`src/rtl/mod_reduction_arbiter.sv`:
```
// Round-robin share of one iterative modular reducer; >=3 cycles request-to-response, watchdog-bounded wait.
// Backpressure: one job in flight; RESP holds until rsp_ready, and req_ready stays low everywhere but IDLE.
module mod_reduction_arbiter #(
    parameter int N_REQ   = 4,
    parameter int WIDTH   = 128,
    parameter int TIMEOUT = 1024,
    parameter int ID_W    = $clog2(N_REQ)
) (
    input  logic                       clk,
    input  logic                       reset,
    input  logic [N_REQ-1:0]           req_valid,
    input  logic [N_REQ*2*WIDTH-1:0]   req_a,
    output logic [N_REQ-1:0]           req_ready,
    output logic                       red_start,
    output logic [2*WIDTH-1:0]         red_a,
    input  logic                       red_done,
    input  logic [WIDTH-1:0]           red_r,
    output logic                       rsp_valid,
    input  logic                       rsp_ready,
    output logic [ID_W-1:0]            rsp_id,
    output logic [WIDTH-1:0]           rsp_r,
    output logic                       rsp_err,
    output logic                       timeout,
    output logic                       busy
);
    localparam int CNT_W = $clog2(TIMEOUT);

    typedef enum logic [1:0] {S_IDLE, S_LOAD, S_WAIT, S_RESP} state_t;

    state_t                              state;
    logic [ID_W-1:0]                     last;
    logic [ID_W-1:0]                     gidx;
    logic [ID_W-1:0]                     idx;
    logic [N_REQ-1:0]                    grant;
    logic                                found;
    logic [CNT_W-1:0]                    cnt;
    logic [N_REQ-1:0][2*WIDTH-1:0]       a_arr;

    assign a_arr = req_a;

    // Search starts just past the last winner so every requester gets a turn.
    always_comb begin
        grant = '0;
        gidx  = '0;
        idx   = '0;
        found = 1'b0;
        for (int k = 1; k <= N_REQ; k++) begin
            idx = ID_W'((int'(last) + k) % N_REQ);
            if (!found && req_valid[idx]) begin
                found       = 1'b1;
                gidx        = idx;
                grant[idx]  = 1'b1;
            end
        end
    end

    assign req_ready = grant & {N_REQ{(state == S_IDLE) && !reset}};
    assign busy      = (state != S_IDLE);
    assign rsp_valid = (state == S_RESP);

    always_ff @(posedge clk or posedge reset) begin
        if (reset) begin
            state     <= S_IDLE;
            last      <= ID_W'(N_REQ - 1);
            red_start <= 1'b0;
            red_a     <= '0;
            rsp_id    <= '0;
            rsp_r     <= '0;
            rsp_err   <= 1'b0;
            timeout   <= 1'b0;
            cnt       <= '0;
        end else begin
            red_start <= 1'b0;
            case (state)
                S_IDLE: begin
                    if (found) begin
                        red_a     <= a_arr[gidx];
                        rsp_id    <= gidx;
                        last      <= gidx;
                        red_start <= 1'b1;
                        state     <= S_LOAD;
                    end
                end
                // A done still high from the previous job is ignored here.
                S_LOAD: begin
                    cnt   <= '0;
                    state <= S_WAIT;
                end
                S_WAIT: begin
                    if (red_done) begin
                        rsp_r   <= red_r;
                        rsp_err <= 1'b0;
                        state   <= S_RESP;
                    end else if (cnt == CNT_W'(TIMEOUT - 1)) begin
                        rsp_r   <= '0;
                        rsp_err <= 1'b1;
                        timeout <= 1'b1;
                        state   <= S_RESP;
                    end else begin
                        cnt <= cnt + CNT_W'(1);
                    end
                end
                S_RESP: begin
                    if (rsp_ready) begin
                        state <= S_IDLE;
                    end
                end
                default: state <= S_IDLE;
            endcase
        end
    end
endmodule

```
`config.mk`:
```
export PLATFORM = ihp-sg13g2
export DESIGN_NAME = mod_reduction_arbiter
export DESIGN_NICKNAME = d
export VERILOG_FILES = /design/src/rtl/mod_reduction_arbiter.sv
export SDC_FILE = /design/constraint.sdc
export NUM_CORES = 2
export LEC_CHECK = 0
export BUFFER_PORTS_ARGS = -buffer_cell sg13g2_buf_2
export CORE_AREA = 20 20 511 514
export CTS_CLUSTER_DIAMETER = 120
export DETAILED_ROUTE_END_ITERATION = 10
export DIE_AREA = 0 0 531 534
export PLACE_DENSITY = 0.4
export SLEW_MARGIN = 20
export SYNTH_ARGS = -nofsm -noshare
export SYNTH_HDL_FRONTEND = slang
export SYNTH_SLANG_ARGS = --single-unit
```
`constraint.sdc`:
```
create_clock -name clk -period 9.3 [get_ports clk]
set_input_delay 2.325 -clock clk [delete_from_list [all_inputs] [get_ports clk]]
set_output_delay 2.325 -clock clk [all_outputs]
set_load 0.05 [all_outputs]
```
### After elaboration in Yosys (flattened, before gate mapping)

Index checks and enable logic that the tools add are counted.

* bits in read-only memories: 0
* register bits after elaboration: 403
* bits in latches: 0
* output and inout bits: 395
* input bits: 1160
* RAM bits: 0
* memories: 0

* $add $sub $neg: 5
* reductions and logical operators: 21
* $lt $le $gt $ge: 9
* eq/ne operators: 9
* muxes and demuxes: 44
* shift operators: 0
* bitwise logic cells: 5
* $mul: 0
* divide/modulo/power cells: 0

Operator list (number)
* $bmux 256 s2: 1
* $mux 128: 2
* $mux 256: 1
* $mux 10: 2
* $pmux 10 s2: 1
* $mux 1: 16
* $mux 2: 8
* $mux 4: 4
* $lt 2x3->1 const B: 5
* $or 4x4->4: 3
* $add 10x1->10 const B: 1
* $eq 10x10->1 const B: 1
* $reduce_and 3->1: 3
* $bmux 1 s2: 4
* $demux 1 s2: 4
* $ge 2x1->1 const B: 4
* $logic_and 1x1->1: 8
* $pmux 2 s4: 1
* $ne 2x2->1 const B: 3
* $reduce_bool 2->1: 3
* $add 2x1->2 const B: 2
* $add 2x2->2 const B: 2
* $and 4x4->4: 1
* $eq 2x2->1 const B: 2
* 7 further kinds: 11

### Depth between registers and ports, before layout

* depth after elaboration: 15
* gate-level depth with buffers: 12

### Worst setup path after synthesis

OpenSTA, ideal clock, no wires.

* path type: input to output
* start: input req_valid[2]
* end: output req_ready[0]
* arrival: 3.050 ns
* required time: 6.975 ns
* stages on the path: 6
* setup slack: 3.925 ns
* buffers on the path: 2
* path through: buf_2 -> or2_1 -> buf_2 -> a21oi_1 -> nand2_1 -> a21oi_1

* cells in the longest elaborated chain, start to end: 13
* elaborated cells between the ends (all ways): 25
* those cells by class: 15 x mux; 4 x bitwise; 6 x reduce/logical

Ends and longest elaborated chain
* start: declaration: RTL line 11 `input logic [N_REQ-1:0] req_valid,`
* $bmux 1 s2: RTL line 49 `if (!found && req_valid[idx]) begin`
* $mux 1 (implied by the code): RTL line 49
* $mux 1: RTL line 49
* $logic_not 1->1: RTL line 49
* $logic_and 1x1->1: RTL line 49
* $mux 1: RTL line 49
* $logic_not 1->1: RTL line 49
* $logic_and 1x1->1: RTL line 49
* $mux 1: RTL line 49
* $logic_not 1->1: RTL line 49
* $logic_and 1x1->1: RTL line 49
* $mux 4 (*): RTL line 49
* $and 4x4->4 (*): RTL line 57 `assign req_ready = grant & {N_REQ{(state == S_IDLE) && !reset}};`
* end: declaration: RTL line 13 `output logic [N_REQ-1:0] req_ready,`

Mark *: on every way between the ends. The rest lies on a longest branch, timed or not. The select of a mux whose other input is x is not followed.

### Final worst setup path

* start: input req_valid[3]
* end: output req_ready[0]

Same word-level chain as after synthesis.

==> impl_metrics.py <==
metrics = {
    "timing": {
        "grt_setup_unrepaired": "false",
        "finalCritPeriodShare_pct": 57.2,
        "final_hold_viol_count": 0,
        "slew_viol_final": 0,
        "fin_worst_skew_ns": 0.00933,
        "setup_tns_ns": 0,
        "finalWorstPathRequiredPeriod_ns": 5.32,
        "timing_worst_slew_pin_value_ns": 0.715,
        "max_fanout_violation_count": 0,
        "report.final.setup_viol": 0,
        "relSlewSlack_pct": 71.5,
        "hold-worst-slack_ns": 0.288,
        "fmax_mhz": 188,
    },
    "clock_tree": {
        "level_count_of_the_clock_h_tree": 3,
        "cts-hold-fix-buffers": 0,
        "cts_root_buf": "sg13g2_buf_16",
        "sinks_on_the_clock_net": 403,
        "clock_tree.buffer_depth": 3,
        "clkTransAtPathRegs_ns": 0.03,
        "tritoncts": "built",
        "post_cts_resized": 0,
        "postCtsSetupRepairBufs": 0,
        "number_of_buffers_added_by_the_clock_tree_synthesis_step": 61,
        "worstSkewPairLatency_ns": 0.31,
    },
    "grt": {
        "grt_use_total_pct": 10.4,
        "global_route_wire_length_before_repair_um": 304000,
        "grt_remaining_overflow": 0,
        "grt_start_max_net_pins": 9,
        "grt_antenna_before_repair": 11,
        "vias_in_the_first_global_route": 28200,
    },
    "cells_and_area": {
        "final_net_count": 5233,
        "post_route_cells_drive_above_1_share_pct": 39.9,
        "n_fill_cell": 17000,
        "synthToLayoutAreaGrowth_pct": 41.8,
        "multi_input_logic_area_um2": 16800,
        "sequential_area_um2": 19700,
        "instances_no_fill": 4079,
        "num_antenna_cells": 0,
    },
    "worst_hold_path": {
        "min-delay-path-class": "flip-flop to flip-flop",
        "min_path_cells": 1,
    },
    "routing": {
        "route.metal3.wl_um": 130000,
        "routed-via-count": 25900,
        "via_count_normalized_by_instance_count": 6.34,
        "route.detailed.wl_per_inst_um": 58.7,
        "maxUsedRoutingLayer": "Metal5",
        "totalWireLength_um": 240000,
        "metal4_wirelength_um": 4090,
        "drt-initial-drc-count": 1520,
        "route.detailed.drc": 0,
        "drt_first_pass_iters": 5,
        "route.antenna.remaining_nets": 0,
        "detail_route.wirelength.metal2_um": 105000,
    },
    "setup_path": {
        "rr_endpoint": "red_a[101]$_DFFE_PP0P_",
        "cell_depth_of_the_worst_setup_path": 6,
        "cp.buffers_inverters": 2,
        "critPathSlowestCell": "sg13g2_or2_1",
        "cp_top_family": "buffers and inverters",
        "critical_path_endpoint_category": "output port",
        "worst_stage_delay_on_the_critical_path_ns": 0.16,
        "crit_path_end": "req_ready[0]",
        "setup.worst_path.class": "input pin to output port",
        "ff2ff_setup_slack_ns": 6.17,
        "worst-endpoint-arrival_ns": 2.99,
        "critPathMaxFanout": 8,
        "reg2regPathDepth": 13,
        "startpoint_of_the_lowest_slack_register_to_register_path": "last[1]$_DFFE_PP1P_",
        "critPathRequiredTime_ns": 6.98,
        "worst_setup_path_start_kind": "input pin",
        "crit_chain": "buf_2 -> or2_1 -> a21oi_1 -> nand2_1 -> a21oi_1 -> buf_2",
        "worstSetupStartpoint": "req_valid[3]",
    },
    "place": {
        "placed_cells_incl_taps": 4010,
        "port_buffers": 1554,
        "final_estimated_routing_congestion_in_global_placement": 0.662,
        "place_hpwl_um": 214000,
    },
    "synth": {
        "yosysSeqAreaShare_pct": 48.9,
        "yosys.cell_types.count": 28,
        "synthesis.area_per_instance_um2": 17.6,
        "synthDominantAreaCellType": "sg13g2_dfrbpq_1",
        "synth_top_area_cells": "sg13g2_dfrbpq_1 49%, sg13g2_nand3_1 17%, sg13g2_mux2_1 12%",
        "synth.top_cell.area_share_pct": 48.9,
        "synth-seq-cells": 403,
        "yosys_warnings": 1,
        "number_of_nets_produced_by_synthesis": 3461,
        "syn_area_um2": 40400,
        "syn-instance-count": 2301,
    },
    "die": {
        "start_util_pct": 16.9,
        "tapcell.inserted": 0,
        "core_um2": 239000,
        "die_area_um2": 284000,
        "dieHeight_um": 534,
        "die_width_um": 531,
        "placement_rows": 129,
        "io_pins": 1555,
    },
    "flow_run": {
        "maxCapViolations": 0,
    },
    "power": {
        "ir_drop_mv": 2.55,
        "power_per_cell_area_nw_per_um2": 168,
        "cellLeakagePower_nw": 11600,
    },
    "outcome": {
        "run_status": "completed",
    },
}
==> flip-flops by register name (all words and copies together) (netlist names) <==
name,cells
state,2
timeout,1
rsp_err,1
rsp_r,128
last,2
rsp_id,2
red_a,256
red_start,1
cnt,10
==> cell usage after synthesis <==
cell and number:
sg13g2_nand3_1 773, sg13g2_dfrbpq_1 403, sg13g2_a22oi_1 389, sg13g2_mux2_1 258, sg13g2_buf_2 161, sg13g2_inv_1 138, sg13g2_buf_4 37, sg13g2_buf_8 22
sg13g2_buf_1 19, sg13g2_o21ai_1 17, sg13g2_a21oi_1 13, sg13g2_nor2_1 13, sg13g2_nand2_1 12, sg13g2_buf_16 11, sg13g2_a21o_1 6, sg13g2_and2_1 5
sg13g2_nand2b_1 5, sg13g2_and3_1 3, sg13g2_or2_1 3, sg13g2_nand3b_1 2, sg13g2_nand4_1 2, sg13g2_nor2_2 2, sg13g2_nor2b_1 2, sg13g2_a221oi_1 1
sg13g2_nor3_1 1, sg13g2_nor4_1 1, sg13g2_xnor2_1 1, sg13g2_xor2_1 1
==> how the worst min path moves through the flow <==
stage	to	startpoint	slack, ns
6_report	timeout$_DFFE_PP0P_	timeout$_DFFE_PP0P_	0.29
5_1_grt	timeout$_DFFE_PP0P_	timeout$_DFFE_PP0P_	0.30
4_1_cts	timeout$_DFFE_PP0P_	timeout$_DFFE_PP0P_	0.29
3_5_place_dp	timeout$_DFFE_PP0P_	timeout$_DFFE_PP0P_	0.28
3_3_place_gp	timeout$_DFFE_PP0P_	timeout$_DFFE_PP0P_	0.27
2_1_floorplan	cnt[9]$_DFFE_PP0P_	cnt[9]$_DFFE_PP0P_	0.27
==> metrics by stage <==
step	total power, mW	util, %	cell area, um2	setup slack, ns
floorplan	6.53	-	40400	3.35
global placement	8.02	22.7	54300	3.97
detailed placement	8.02	22.7	54300	3.89
CTS	9.65	24.0	57300	4.00
global route	10.0	24.0	57300	3.95
finish	9.64	24.0	57300	3.98
==> per-layer routing <==
layer	up-vias	global-route usage, %
Metal1	12400	-
Metal2	12900	20.9
Metal3	555	20.4
Metal4	34	0.0965
Metal5	-	0
==> cells in the final DEF, fill, tap and decap left out, drive strengths merged, types with 3 or more instances in the layout <==
| cell type | n |
|---|---|
| a21o | 6 |
| a21oi | 13 |
| a22oi | 389 |
| and2 | 5 |
| and3 | 3 |
| buf | 2025 |
| dfrbpq | 403 |
| inv | 141 |
| mux2 | 258 |
| nand2 | 12 |
| nand2b | 5 |
| nand3 | 773 |
| nor2 | 15 |
| o21ai | 17 |
| or2 | 3 |
==> cell type report <==
cell class / count / area share [%]
flip-flops and latches: 403 / 34.4
repair buffers: 1959 / 29.7
multi-input cells: 1510 / 29.2
clock buffers: 66 / 5.22
inverters: 138 / 1.31
clock inverters: 3 / 0.0443
==> logic make-up (layout without fill, tap and decap cells) <==
group                  after synthesis  in the layout  synth area share, %
XOR/XNOR                             2              2               0.0719
AND/OR/NAND/NOR                    824            824                 18.5
AO/OA/AOI/OAI                      426            426                 11.3
flip-flops                         403            403                 48.9
multiplexers                       258            258                 11.6
buffers and inverters              388           2166                 9.67
==> report_power, final <==
group          total (mW)  switching [mW]  internal (mW)
logic                4.21            2.89           1.32
registers            3.79           0.325           3.46
clock network        1.64           0.598           1.03
(Power assumes the default switching activity.)
